<file path="src/rtl/mem_pkg.sv">
// Shared constants and types for the memory/writeback pipeline stage.
package mem_pkg;

    localparam int unsigned DATA_W = 16;
    localparam int unsigned REG_W  = 4;

    localparam logic [2:0] COND_NE  = 3'b000;
    localparam logic [2:0] COND_EQ  = 3'b001;
    localparam logic [2:0] COND_GT  = 3'b010;
    localparam logic [2:0] COND_LT  = 3'b011;
    localparam logic [2:0] COND_GE  = 3'b100;
    localparam logic [2:0] COND_LE  = 3'b101;
    localparam logic [2:0] COND_OV  = 3'b110;
    localparam logic [2:0] COND_UNC = 3'b111;

    typedef enum logic {RUN, WAIT} state_t;

endpackage

</file>
<file path="src/rtl/branch_cond.sv">
// Combinational branch-condition evaluation against a V/Z/N flag set.
module branch_cond
    import mem_pkg::*;
(
    input  logic [2:0] cond,
    input  logic       v,
    input  logic       z,
    input  logic       n,
    output logic       taken
);

    always_comb begin
        taken = 1'b0;
        case (cond)
            COND_NE:  taken = ~z;
            COND_EQ:  taken = z;
            COND_GT:  taken = ~z & ~n;
            COND_LT:  taken = n;
            COND_GE:  taken = z | ~n;
            COND_LE:  taken = n | z;
            COND_OV:  taken = v;
            COND_UNC: taken = 1'b1;
            default:  taken = 1'b0;
        endcase
    end

endmodule

</file>
<file path="src/rtl/mem_stage.sv">
// Memory stage: registers execute results, owns the flag register, resolves
// branches, and runs the data-memory handshake with wait states.
module mem_stage
    import mem_pkg::*;
(
    input  logic              clk,
    input  logic              rst,
    input  logic              ex_valid,
    input  logic [DATA_W-1:0] ex_alu_result,
    input  logic              ex_v,
    input  logic              ex_z,
    input  logic              ex_n,
    input  logic              ex_set_flags,
    input  logic [DATA_W-1:0] ex_branch_target,
    input  logic              ex_branch,
    input  logic [2:0]        ex_cond,
    input  logic              ex_mem_rd,
    input  logic              ex_mem_wr,
    input  logic [DATA_W-1:0] ex_store_data,
    input  logic [REG_W-1:0]  ex_dst,
    input  logic              ex_reg_we,
    output logic              stall,
    output logic              flush,
    output logic [DATA_W-1:0] pc_redirect,
    output logic [DATA_W-1:0] dm_addr,
    output logic [DATA_W-1:0] dm_wdata,
    output logic              dm_re,
    output logic              dm_we,
    input  logic [DATA_W-1:0] dm_rdata,
    input  logic              dm_rdy,
    output logic              wb_valid,
    output logic              wb_we,
    output logic [REG_W-1:0]  wb_dst,
    output logic [DATA_W-1:0] wb_data
);

    state_t             state;
    logic               flagV;
    logic               flagZ;
    logic               flagN;
    logic [REG_W-1:0]   pendDst;
    logic               pendWe;
    logic               condTaken;

    // Evaluated against the pre-update flags, so a branch never sees its own flag write.
    branch_cond uCond (
        .cond  (ex_cond),
        .v     (flagV),
        .z     (flagZ),
        .n     (flagN),
        .taken (condTaken)
    );

    assign stall = (state == WAIT);

    always_ff @(posedge clk or posedge rst) begin
        if (rst) begin
            state       <= RUN;
            flagV       <= 1'b0;
            flagZ       <= 1'b0;
            flagN       <= 1'b0;
            pendDst     <= '0;
            pendWe      <= 1'b0;
            flush       <= 1'b0;
            pc_redirect <= '0;
            dm_addr     <= '0;
            dm_wdata    <= '0;
            dm_re       <= 1'b0;
            dm_we       <= 1'b0;
            wb_valid    <= 1'b0;
            wb_we       <= 1'b0;
            wb_dst      <= '0;
            wb_data     <= '0;
        end else begin
            wb_valid <= 1'b0;
            flush    <= 1'b0;
            case (state)
                RUN: begin
                    if (ex_valid) begin
                        if (ex_branch) begin
                            flush    <= condTaken;
                            if (condTaken) pc_redirect <= ex_branch_target;
                            wb_valid <= 1'b1;
                            wb_we    <= 1'b0;
                            wb_dst   <= ex_dst;
                            wb_data  <= ex_alu_result;
                        end else begin
                            if (ex_set_flags) begin
                                flagV <= ex_v;
                                flagZ <= ex_z;
                                flagN <= ex_n;
                            end
                            if (ex_mem_rd || ex_mem_wr) begin
                                dm_addr  <= ex_alu_result;
                                dm_wdata <= ex_store_data;
                                dm_re    <= ex_mem_rd;
                                dm_we    <= ~ex_mem_rd;
                                pendDst  <= ex_dst;
                                pendWe   <= ex_reg_we;
                                state    <= WAIT;
                            end else begin
                                wb_valid <= 1'b1;
                                wb_we    <= ex_reg_we;
                                wb_dst   <= ex_dst;
                                wb_data  <= ex_alu_result;
                            end
                        end
                    end
                end
                WAIT: begin
                    if (dm_rdy) begin
                        wb_valid <= 1'b1;
                        wb_we    <= dm_re & pendWe;
                        wb_dst   <= pendDst;
                        wb_data  <= dm_re ? dm_rdata : dm_addr;
                        dm_re    <= 1'b0;
                        dm_we    <= 1'b0;
                        state    <= RUN;
                    end
                end
                default: state <= RUN;
            endcase
        end
    end

endmodule

</file>
<file path="config.mk">
export PLATFORM = asap7
export DESIGN_NAME = mem_stage
export DESIGN_NICKNAME = d
export VERILOG_FILES = /design/src/rtl/mem_pkg.sv /design/src/rtl/branch_cond.sv /design/src/rtl/mem_stage.sv
export SDC_FILE = /design/constraint.sdc
export NUM_CORES = 1
export LEC_CHECK = 0
export ABC_AREA = 1
export BUFFER_PORTS_ARGS = -buffer_cell BUFx2_ASAP7_75t_R
export CAP_MARGIN = 20
export CORE_MARGIN = 0.75
export CORE_UTILIZATION = 59
export CORNER = BC
export CTS_BUF_LIST = BUFx4_ASAP7_75t_R BUFx8_ASAP7_75t_R
export DETAILED_ROUTE_END_ITERATION = 12
export MAX_ROUTING_LAYER = M5
export PLACE_DENSITY_LB_ADDON = 0.05
export SYNTH_ARGS = -nofsm -noshare
export SYNTH_HDL_FRONTEND = slang
export SYNTH_HIERARCHICAL = 1
export SYNTH_MINIMUM_KEEP_SIZE = 0
export SYNTH_SLANG_ARGS = --single-unit
</file>
<file path="constraint.sdc">
# times in ps, capacitances in fF
create_clock -name clk -period 455 [get_ports clk]
set_input_delay 45.5 -clock clk [delete_from_list [all_inputs] [get_ports clk]]
set_output_delay 45.5 -clock clk [all_outputs]
set_load 0.5 [all_outputs]
</file>
# --- Word-level counts from Yosys, hierarchy flattened ---
# Index checks and enable logic that the tools add are counted.
totals:
  output_inout_bits: 74
  reg_bits: 82
op_classes:
  eq_ne: 12
  bitwise_logic: 9
  n_reduce_logical: 7
  mux: 39
op_table:
  columns: ["op", "n"]
  rows:
  - ["$mux 16", 5]
  - ["$pmux 16 s2", 1]
  - ["$mux 1", 22]
  - ["$mux 4", 4]
  - ["$reduce_and 4->1", 4]
  - ["$eq 3x3->1 const B", 4]
  - ["$pmux 1 s2", 5]
  - ["$ne 2x2->1 const B", 4]
  - ["$pmux 1 s8", 1]
  - ["$pmux 4 s2", 1]
  - ["$eq 3x2->1 const B", 2]
  - ["$not 1->1", 5]
  - ["$eq 3x1->1 const B", 1]
  - ["$logic_not 3->1", 1]
  - ["$ne 3x3->1 const B", 1]
  - ["$reduce_and 3->1", 1]
  - ["$and 1x1->1", 2]
  - ["$or 1x1->1", 2]
  - ["$logic_or 1x1->1", 1]

# --- Logic depth before layout (Yosys ltp) ---
# Gate-level depths: netlist of the first run.
depth:
  word_depth: 6
  depth_mapped: 11
  depth_no_buf: 10

# --- By module ---
# Netlist of the first run, hierarchy kept.
by_module_without_submodules:
  columns: ["module", "n_inst", "area_each_um2", "seq_area_each_um2", "cells_each"]
  rows:
  - ["mem_stage", 1, 67.418, 31.085, 472]
  - ["branch_cond", 1, 1.706, 0.000, 16]

# --- Worst setup path before layout of the first run ---
# Ideal clock, no wire load.
synth_timing:
  path_kind: "reg2reg"
  start: "register flagN"
  end: "register pc_redirect[6]"
  stages_incl_launch_ff: 12
  synth_period_minus_slack_ps: 197.0
  required_time_ps: 440.2
  path_slack_ps: 258.0
  t_arrival_ps: 182.2
  path_cell_list: "DFFASRHQNx1 -> INVx1 -> NOR2x2 -> NAND2x1 -> NAND2x1 -> NOR2x1 -> NAND2x2 -> NAND2x1 -> NOR2x1 -> BUFx2 -> NOR2x1 -> AO21x1"
synth_via:
  elab_chain_cells: 4
synth_rtl:
  columns: ["item", "line", "text"]
  rows:
  - ["from (decl)", "mem_stage.sv:40", "logic flagN;"]
  - ["from (signal assigned)", "mem_stage.sv:91", "flagN <= ex_n;"]
  - ["$not 1->1", "branch_cond.sv:17, branch_cond.sv:19", null]
  - ["$or 1x1->1 or $and 1x1->1 (tied branches)", "branch_cond.sv:19, branch_cond.sv:17", null]
  - ["$pmux 1 s8 (*)", "branch_cond.sv:14", "case (cond)"]
  - ["via condTaken", "mem_stage.sv:43", "logic condTaken;"]
  - ["$reduce_and 4->1 (no line) (*)", null, null]
  - ["to (signal assigned)", "mem_stage.sv:82", "if (condTaken) pc_redirect <= ex_branch_target;"]
  - ["to (decl)", "mem_stage.sv:24", "output logic [DATA_W-1:0] pc_redirect,"]
# Mark *: on every way through the listed nets, which the timed path passes. The rest lies on a longest branch.
# A chain may end at the register's enable or synchronous reset.

# --- Worst setup path after layout of the first run ---
layout_timing:
  start: "register state (netlist: stall)"
  end: "output stall"
layout_lines:
  columns: ["item", "line", "text"]
  rows:
  - ["from (decl)", "mem_stage.sv:37", "state_t state;"]
  - ["from (signal assigned)", "mem_stage.sv:58", "state <= RUN;"]
  - ["from (signal assigned)", "mem_stage.sv:100", "state <= WAIT;"]
  - ["from (signal assigned)", "mem_stage.sv:118", "state <= RUN;"]
  - ["to (decl)", "mem_stage.sv:22", "output logic stall,"]
# No word-level cell between the ends.

==> results.yml, run 1 <==
grt:
  grtUsageTotal_pct: 14.39
  grt_max_degree: 53
  grt_pass1_wl_um: 2167
  overflow: 0
  grt_pass1_vias: 4852
sta:
  period_share_pct: 67.24
  finalSetupViolations: 0
  whs_ps: 8.447
  worstMarginPinSlew_ps: 214.2
  rsz0062_at_grt: "no"
  drv_slew: 0
  tns_ps: 0
  timing.final.ws_setup_ps: 149.1
  max_freq_ghz: 3.269
  maxSlewHeadroom_pct: 33.05
  min_period_ps: 305.9
  clock_skew_ps: 2.465
  hold_viol_final: 0
routing:
  drtIter0Drc: 44
  drc_errors: 0
  route.antenna.remaining_nets: 0
  drtPass1Iterations: 3
  wirelength_um: 1327
  wl_per_cell_um: 1.680
  vias: 4848
  viasPerCell: 6.137
cells_and_area:
  mostFrequentLayoutCell: "BUFx2"
  fin_util_pct: 74.99
  fin_area_um2: 85.28
  layout_common_cells: "BUFx2 (156), DFFASRHQNx1 (82), TIEHIx1 (82)"
  stdcell_count: 790
  nFillCells: 637
  nets: 790
  n_antenna_cell: 0
  final_layout_size_suffix_gt1_share_pct: 30.90
  area_delta_synth_final_pct: 23.37
clocking:
  cts_setup_buffers: 0
  cts_sinks: 82
  cts_buffer_depth: 2
  post_cts_resized: 0
  root_buffer: "BUFx4"
  numCtsBuffers: 9
  ctsHoldBuffers: 0
  cts_tree: "built"
  path_clk_slew_ps: 19
  clock_latency_ps: 47
  htree_num_levels: 3
hold_path:
  worst_hold_path_type: "in -> reg"
floorplanning:
  die_area_um2: 151.9
  core_um2: 113.7
  start_util_pct: 60.78
  die_height_um: 12.32
  fp.dieW_um: 12.32
  io_pins: 157
  rows: 39
logic_synthesis:
  synthCells: 488
  postSynthAreaPerCell_um2: 0.1416
  synth_top_area_share_pct: 44.97
  yosys_warnings: 33
  yosys-top-cells-area: "DFFASRHQNx1 (45%), OAI21x1 (13%), NAND3x1 (9.7%), NOR2x1 (7.8%), INVx1 (5.3%)"
  yosysSeqAreaShare_pct: 44.97
  yosysUniqueCellTypes: 21
  ys_ff_latch: 82
  synth_top_area_cell: "DFFASRHQNx1"
  netlist_area_um2: 69.12
critical_path:
  cpPeakStageDelay_ps: 99
  cp_data_required_time_ps: 410
  crit_chain: "INVx2 > BUFx2"
  cpMaxStageDelayCell: "DFFASRHQNx1"
  timing.critical_path.buf_inv: 2
  critical_path_class: "reg -> out"
  start_kind: "flip-flop"
  endpoint_kind: "output port"
  crit_fanout: 28
  arrival_ps: 260
  crit_family: "buffers and inverters"
run:
  cap_violations: 0
power:
  p_switching_uw: 329.7
  p_leak_nw: 38.48
  switching_share_pct: 36.38
  pwr-share-clk_pct: 17.8
  p_int_uw: 576.5
  power_density_nw_per_um2: 10630
  comb_power_share_pct: 39.0
  power.total_uw: 906.2
  ir_drop_mv: 5.483
  pwr-share-seq_pct: 43.2
place:
  dp_hpwl_um: 1010
  placed_cells_incl_taps: 774
  globalplace.congestion: 0.5828
  dp_worst_setup_slack_ps: 156.0
  placed_area_um2: 83.73
  io_buffers: 156
run_status:
  status: "complete, no violations"
-- per-layer routing --
layer,vias to the layer above,routed length [um],track usage [%]
M7,-,0,-
M6,0,0,-
M5,0,92,4.712
M4,100,146,3.837
M3,332,648,22.10
M2,2538,440,23.84
M1,1878,-,-
-- cells in the mapped netlist --
| cell type | count |
|---|---|
| NOR2x1 | 62 |
| NAND2x1 | 15 |
| INVx2 | 2 |
| BUFx3 | 14 |
| OAI22x1 | 1 |
| OAI21x1 | 75 |
| BUFx4f | 1 |
| OA21x2 | 1 |
| AND3x1 | 2 |
| NAND2x2 | 2 |
| NAND3x1 | 42 |
| BUFx2 | 13 |
| DFFASRHQNx1 | 82 |
| BUFx6f | 4 |
| AOI21x1 | 18 |
| AO22x1 | 1 |
| NOR2x2 | 3 |
| INVx1 | 83 |
| AND2x2 | 35 |
| AO21x1 | 31 |
| TIEHIx1 | 1 |
-- worst paths after layout --
kind,from,endpoint,cells after the start,slack [ps]
max in group asynchronous,rst,flagN$_DFFE_PP0P_,3,334
min in group asynchronous,rst,wb_data[7]$_DFFE_PP0P_,2,34
worst max register to register,stall$_DFF_PP0_,dm_we$_DFFE_PP0P_,6,159
worst min register to register,pendDst[1]$_DFFE_PP0P_,pendDst[1]$_DFFE_PP0P_,1,38
worst max-delay path,stall$_DFF_PP0_,stall,2,149
worst min-delay path,ex_branch_target[8],pc_redirect[8]$_DFFE_PP0P_,2,8
-- final cells by class --
class / count / area, um2 / area share, %
inverter: 85 / 3.776 / 4.428
tap: 78 / 2.274 / 2.667
sequential: 82 / 31.08 / 36.45
clock buffer: 11 / 1.196 / 1.402
tie: 82 / 3.587 / 4.206
multi-input combinational: 288 / 31.38 / 36.79
clock inverter: 5 / 0.3499 / 0.4103
timing repair buffer: 159 / 11.63 / 13.64
-- sequential cells by signal, indices dropped and copies added (netlist names) --
register and cells:
dm_addr 16, dm_re 1, dm_wdata 16, dm_we 1
flagN 1, flagV 1, flagZ 1, flush 1
pc_redirect 16, pendDst 4, pendWe 1, stall 1
wb_data 16, wb_dst 4, wb_valid 1, wb_we 1
-- power groups by stage --
stage               clock (mW)  sequential [mW]  combinational, mW
finish                   0.161            0.391              0.353
global route             0.171            0.396              0.373
CTS                      0.164            0.392              0.356
detailed placement           0            0.398              0.356
global placement             0            0.397              0.349
floorplan                    0            0.384              0.255
-- kinds of logic after synthesis --
logic type / count (synthesis) / share of synthesized area [%]
buffers and inverters: 117 / 9.576
other: 1 / 0.06328
AND/OR/NAND/NOR: 161 / 25.23
flip-flops: 82 / 44.97
AO/OA/AOI/OAI: 127 / 20.16
(Power assumes the default switching activity.)
==> inputs of run 2 (changes only) <==
--- a/config.mk
+++ b/config.mk
@@ -9,7 +9,7 @@
 export BUFFER_PORTS_ARGS = -buffer_cell BUFx2_ASAP7_75t_R
 export CAP_MARGIN = 20
 export CORE_MARGIN = 0.75
-export CORE_UTILIZATION = 59
+export CORE_UTILIZATION = 55
 export CORNER = BC
 export CTS_BUF_LIST = BUFx4_ASAP7_75t_R BUFx8_ASAP7_75t_R
 export DETAILED_ROUTE_END_ITERATION = 12
==> constraint.sdc (replaced) <==
# times in ps, capacitances in fF
create_clock -name clk -period 290 [get_ports clk]
set_input_delay 29 -clock clk [delete_from_list [all_inputs] [get_ports clk]]
set_output_delay 29 -clock clk [all_outputs]
set_load 0.5 [all_outputs]
==> results.yml, run 2 (synthesized netlist as in run 1, its figures left out) <==
power:
  ir_drop_mv: 10.08
  power.total_mw: 1.431
  p_leak_nw: 42.05
  power_density_nw_per_um2: 15750
routing:
  viasPerCell: 6.070
  drtIter0Drc: 98
  dr_wl_m4_um: 132
  drc_errors: 0
  route.antenna.remaining_nets: 0
  wl_per_cell_um: 1.643
  wirelength_um: 1423
  wl_m2_um: 492
  wl_m3_um: 700
  drtPass1Iterations: 4
  vias: 5257
clocking:
  numCtsBuffers: 9
  cts_buffer_depth: 2
  root_buffer: "BUFx4"
  htree_num_levels: 3
  cts_sinks: 82
  cts_tree: "built"
  cts_setup_buffers: 0
  path_clk_slew_ps: 20
  clock_latency_ps: 48
sta:
  min_period_ps: 252.3
  hold_viol_final: 0
  period_share_pct: 86.98
  rsz0062_at_grt: "no"
  worstMarginPinSlew_ps: 137.3
  finalSetupViolations: 0
  clock_skew_ps: 2.995
  tns_ps: 0
  drv_slew: 0
  timing.final.ws_setup_ps: 37.75
  max_freq_ghz: 3.964
  maxSlewHeadroom_pct: 57.08
  whs_ps: 3.377
critical_path:
  cpPeakStageDelay_ps: 56
  crit_fanout: 28
  arrival_ps: 223
  reg2reg_slack_ps: 59
  endpoint_kind: "output port"
  timing.rr.end: "pc_redirect[9]$_DFFE_PP0P_"
  critical_path_class: "reg -> out"
  cp_data_required_time_ps: 261
  reg2reg_from: "flagN$_DFFE_PP0P_"
  rr_worst_depth: 11
  cpMaxStageDelayCell: "INVx2"
  start_kind: "flip-flop"
  crit_chain: "BUFx3 > INVx2 > BUFx2"
hold_path:
  min_from: "ex_branch_target[5]"
  worst_hold_path_type: "in -> reg"
  hold_path_depth: 3
  hold_end: "pc_redirect[5]$_DFFE_PP0P_"
floorplanning:
  io_pins: 157
  die_height_um: 12.71
  core_um2: 123.7
  die_area_um2: 161.5
  fp.dieW_um: 12.71
  start_util_pct: 55.86
  rows: 41
grt:
  overflow: 0
  grt_max_degree: 54
  grt_pass1_wl_um: 2340
  grt_pass1_vias: 5243
  grtUsageTotal_pct: 14.64
place:
  dp_hpwl_um: 995.9
  io_buffers: 156
  placed_area_um2: 84.64
  dp_worst_setup_slack_ps: 66.00
  globalplace.congestion: 0.5797
  placed_cells_incl_taps: 785
cells_and_area:
  mostFrequentLayoutCell: "BUFx2"
  nets: 862
  layout_common_cells: "BUFx2 (221), DFFASRHQNx1 (82), TIEHIx1 (82)"
  final_layout_size_suffix_gt1_share_pct: 37.24
  stdcell_count: 866
  area_delta_synth_final_pct: 31.41
  fin_util_pct: 73.41
  n_antenna_cell: 0
  fin_area_um2: 90.83
run:
  cap_violations: 0
run_status:
  status: "complete, no violations"
==> run 2: cell types whose count changed in the layout (fill, tap and decap cells not counted), sizes merged <==
cell / before / now
BUF: 170 / 240
INV: 90 / 92
==> run 2: repair_timing <==
action                    4_1_cts  5_1_grt
resized for setup               0        0
hold endpoints to repair       62        5
hold buffers                   60        5
==> run 2: routing by layer <==
metal / share of wire [%] / GRT usage (%) / vias up
M1: - / - / 2022
M2: 35 / 23.92 / 2784
M3: 49 / 22.31 / 346
M4: 9.3 / 3.436 / 105
M5: 6.8 / 5.747 / 0
M6: 0 / - / 0
M7: 0 / - / -
==> run 2: report_power, final <==
group | total (mW) | switching [mW] | internal (mW)
clock network | 0.242 | 0.155 | 0.0871
logic | 0.587 | 0.298 | 0.289
registers | 0.602 | 0.0798 | 0.522
==> run 2: cell type report <==
class | instances | area [um2]
clock inverters | 7 | 0.5395
inverters | 85 | 3.776
fillers | 673 | 32.91
well taps | 82 | 2.391
flip-flops and latches | 82 | 31.08
multi-input cells | 288 | 31.38
tie cells | 82 | 3.587
clock buffers | 9 | 0.9185
repair buffers | 231 | 17.16
==> run 2: how the worst max path moves through the flow <==
stage | start | end | slack, ps | depth (start not counted)
after floorplan | flagN$_DFFE_PP0P_ | pc_redirect[6]$_DFFE_PP0P_ | 93 | 11
after global placement | flagN$_DFFE_PP0P_ | pc_redirect[9]$_DFFE_PP0P_ | 70 | 11
after detailed placement | flagN$_DFFE_PP0P_ | pc_redirect[11]$_DFFE_PP0P_ | 66 | 11
after CTS | stall$_DFF_PP0_ | stall | 38 | 3
after global routing | stall$_DFF_PP0_ | stall | 29 | 3
final | stall$_DFF_PP0_ | stall | 38 | 3
==> run 2: critical path: cells and delay by family (launching register included) <==
| kind | cells | cell delay [ps] |
|---|---|---|
| buffers and inverters | 3 | 115 |
| flip-flops | 1 | 51 |
==> inputs of run 3 (changes only) <==
--- a/config.mk
+++ b/config.mk
@@ -5,11 +5,10 @@
 export SDC_FILE = /design/constraint.sdc
 export NUM_CORES = 1
 export LEC_CHECK = 0
-export ABC_AREA = 1
 export BUFFER_PORTS_ARGS = -buffer_cell BUFx2_ASAP7_75t_R
 export CAP_MARGIN = 20
 export CORE_MARGIN = 0.75
-export CORE_UTILIZATION = 55
+export CORE_UTILIZATION = 53
 export CORNER = BC
 export CTS_BUF_LIST = BUFx4_ASAP7_75t_R BUFx8_ASAP7_75t_R
 export DETAILED_ROUTE_END_ITERATION = 12
==> results.yml, run 3 <==
sta:
  min_period_ps: 236.5
  clock_skew_ps: 3.042
  finalSetupViolations: 0
  max_freq_ghz: 4.229
  tns_ps: 0
  maxSlewHeadroom_pct: 64.87
  period_share_pct: 81.54
  worstMarginPinSlew_ps: 112.4
  hold_viol_final: 0
  rsz0062_at_grt: "no"
  whs_ps: 4.090
  drv_slew: 0
routing:
  viasPerCell: 5.949
  drtPass1Iterations: 4
  wirelength_um: 1233
  wl_per_cell_um: 1.622
  drtIter0Drc: 87
  drc_errors: 0
  route.antenna.remaining_nets: 0
  vias: 4521
power:
  switching_share_pct: 30.16
  p_leak_nw: 38.23
  p_switching_uw: 404.6
  pwr-share-clk_pct: 19.3
  p_int_uw: 936.7
  comb_power_share_pct: 37.0
  ir_drop_mv: 7.479
  pwr-share-seq_pct: 43.7
  power_density_nw_per_um2: 17010
logic_synthesis:
  synth_xor_area_share_pct: 0
  synth_top_area_cell: "DFFASRHQNx1"
  yosys_warnings: 33
  synth_compound_area_share_pct: 20.52
  synthCells: 405
  synth-simple-area-share_pct: 16.01
  synth_top_area_share_pct: 53.09
  async_flop_share_pct: 100.0
  netlist_area_um2: 58.55
  yosysUniqueCellTypes: 25
  ys_ff_latch: 82
  synth_ff_type: "DFFASRHQNx1"
  yosys-top-cells-area: "DFFASRHQNx1 (53%), OA21x2 (10%), NAND2x1 (6.9%), INVx1 (6.3%), AND2x2 (5.1%)"
  synthTopCellsByCount: "INVx1 (85), DFFASRHQNx1 (82), OA21x2 (58)"
  synthAdderAreaFrac_pct: 0
  postSynthAreaPerCell_um2: 0.1446
  yosys.cell_count.top_type: "INVx1"
  synth_comb_area_leader: "compound AO/OA/AOI/OAI gates"
  yosysSeqAreaShare_pct: 53.09
run_status:
  status: "complete, no violations"
critical_path:
  timing.critical_path.buf_inv: 0
  cp_data_required_time_ps: 323
  cpPeakStageDelay_ps: 64
  endpoint_kind: "flip-flop"
  crit_fanout: 22
  setup.worst_path.start: "stall$_DFF_PP0_"
  arrival_ps: 269
  start_kind: "flip-flop"
  cpMaxStageDelayCell: "NOR2x1"
  crit_family: "compound AO/OA/AOI/OAI gates"
  reg2reg_from: "stall$_DFF_PP0_"
  crit_chain: "OA211x2 > NOR2x1 > AO221x1"
  critical_path_class: "reg -> reg"
place:
  dp_hpwl_um: 879.2
  io_buffers: 156
  globalplace.congestion: 0.6213
grt:
  overflow: 0
  grt_pass1_vias: 4590
  grt_pass1_wl_um: 2046
  grtUsageTotal_pct: 13.86
  grt_max_degree: 49
floorplanning:
  fp.dieW_um: 12.01
  core_um2: 107.5
  die_area_um2: 144.2
  rows: 38
  die_height_um: 12.01
  start_util_pct: 54.48
  io_pins: 157
cells_and_area:
  mostFrequentLayoutCell: "BUFx2"
  layout_common_cells: "BUFx2 (199), INVx1 (84), DFFASRHQNx1 (82), TIEHIx1 (82), OA21x2 (58)"
  area_delta_synth_final_pct: 34.64
  nets: 763
  final_layout_size_suffix_gt1_share_pct: 49.42
  n_antenna_cell: 0
hold_path:
  worst_hold_path_type: "in -> reg"
  min_from: "ex_branch_target[4]"
clocking:
  root_buffer: "BUFx4"
  cts_buffer_depth: 2
  cts_sinks: 82
  numCtsBuffers: 9
  path_clk_slew_ps: 19
  cts_tree: "built"
  clock_latency_ps: 47
  post_cts_resized: 0
  htree_num_levels: 3
run:
  cap_violations: 0
-- run 3: cell count changes in the layout (fill, tap and decap cells not counted), sizes merged, moves of 16 or more --
| cell | before | now |
|---|---|---|
| NAND2 | 17 | 46 |
| BUF | 240 | 217 |
| AO221 | 0 | 16 |
| NOR2 | 65 | 4 |
| OR2 | 0 | 16 |
| AOI21 | 18 | 2 |
| OAI21 | 75 | 3 |
| OA21 | 1 | 58 |
| NAND3 | 42 | 0 |
-- run 3: power groups by stage --
stage | clock network (mW) | logic (mW) | registers, mW
final | 0.259 | 0.496 | 0.586
after global placement | 0 | 0.478 | 0.596
after floorplan | 0 | 0.331 | 0.593
after global routing | 0.273 | 0.523 | 0.592
after detailed placement | 0 | 0.483 | 0.597
after CTS | 0.260 | 0.498 | 0.587
-- run 3: worst reg2reg max path, stage delays in order (launching register included) --
cell and delay [ps]:
DFFASRHQNx1 58, OA211x2 63, NOR2x1 65, AO221x1 38
-- run 3: stage by stage --
step	std cells	power [mW]	utilization (%)	setup WS [ps]	area, um2
2_1_floorplan	486	0.9242	-	93.08	62.10
4_1_cts	760	1.345	73.35	56.07	78.83
3_3_place_gp	702	1.074	68.98	63.73	74.14
6_report	760	1.341	73.35	53.52	78.83
5_1_grt	760	1.388	73.35	47.32	78.83
3_5_place_dp	702	1.080	68.98	59.13	74.14
-- run 3: worst paths after layout --
kind                                         endpoint  slack, ps  cells past startpoint
setup / recovery               wb_data[3]$_DFFE_PP0P_         54                      3
hold / removal             pc_redirect[4]$_DFFE_PP0P_          4                      3
setup reg to reg               wb_data[3]$_DFFE_PP0P_         54                      3
hold reg to reg                     wb_we$_DFFE_PP0P_         40                      1
max in group asynchronous    dm_wdata[13]$_DFFE_PP0P_        204                      3
min in group asynchronous  pc_redirect[9]$_DFFE_PP0P_          6                      2
-- run 3: layout make-up --
cell class | instances | area [um2]
Tie cell | 82 | 3.587
Clock buffer | 13 | 1.400
Timing Repair Buffer | 204 | 15.12
Multi-Input combinational cell | 214 | 21.40
Sequential cell | 82 | 31.08
Tap cell | 76 | 2.216
Clock inverter | 2 | 0.1604
Inverter | 87 | 3.864
Fill cell | 576 | 28.65
-- run 3: kinds of logic (layout without fill, tap and decap cells) --
group / after synthesis / in the layout
simple gates: 107 / 107
buf+inv: 108 / 306
flops: 82 / 82
other cells: 1 / 82
compound gates: 107 / 107
-- run 3: routing by layer --
layer / routed length, um / global-route usage [%] / part of all wire (%)
M3: 579 / 20.61 / 47
M6: 0 / - / 0
M4: 133 / 3.478 / 11
M5: 90 / 5.684 / 7.3
M7: 0 / - / 0
M2: 429 / 22.95 / 35
-- run 3: timing repair --
item / CTS / global route
endpoints found under the hold margin: 42 / 0
hold buffers: 43 / 0
setup buffers: 0 / 0
endpoints found under the setup margin: 0 / 0
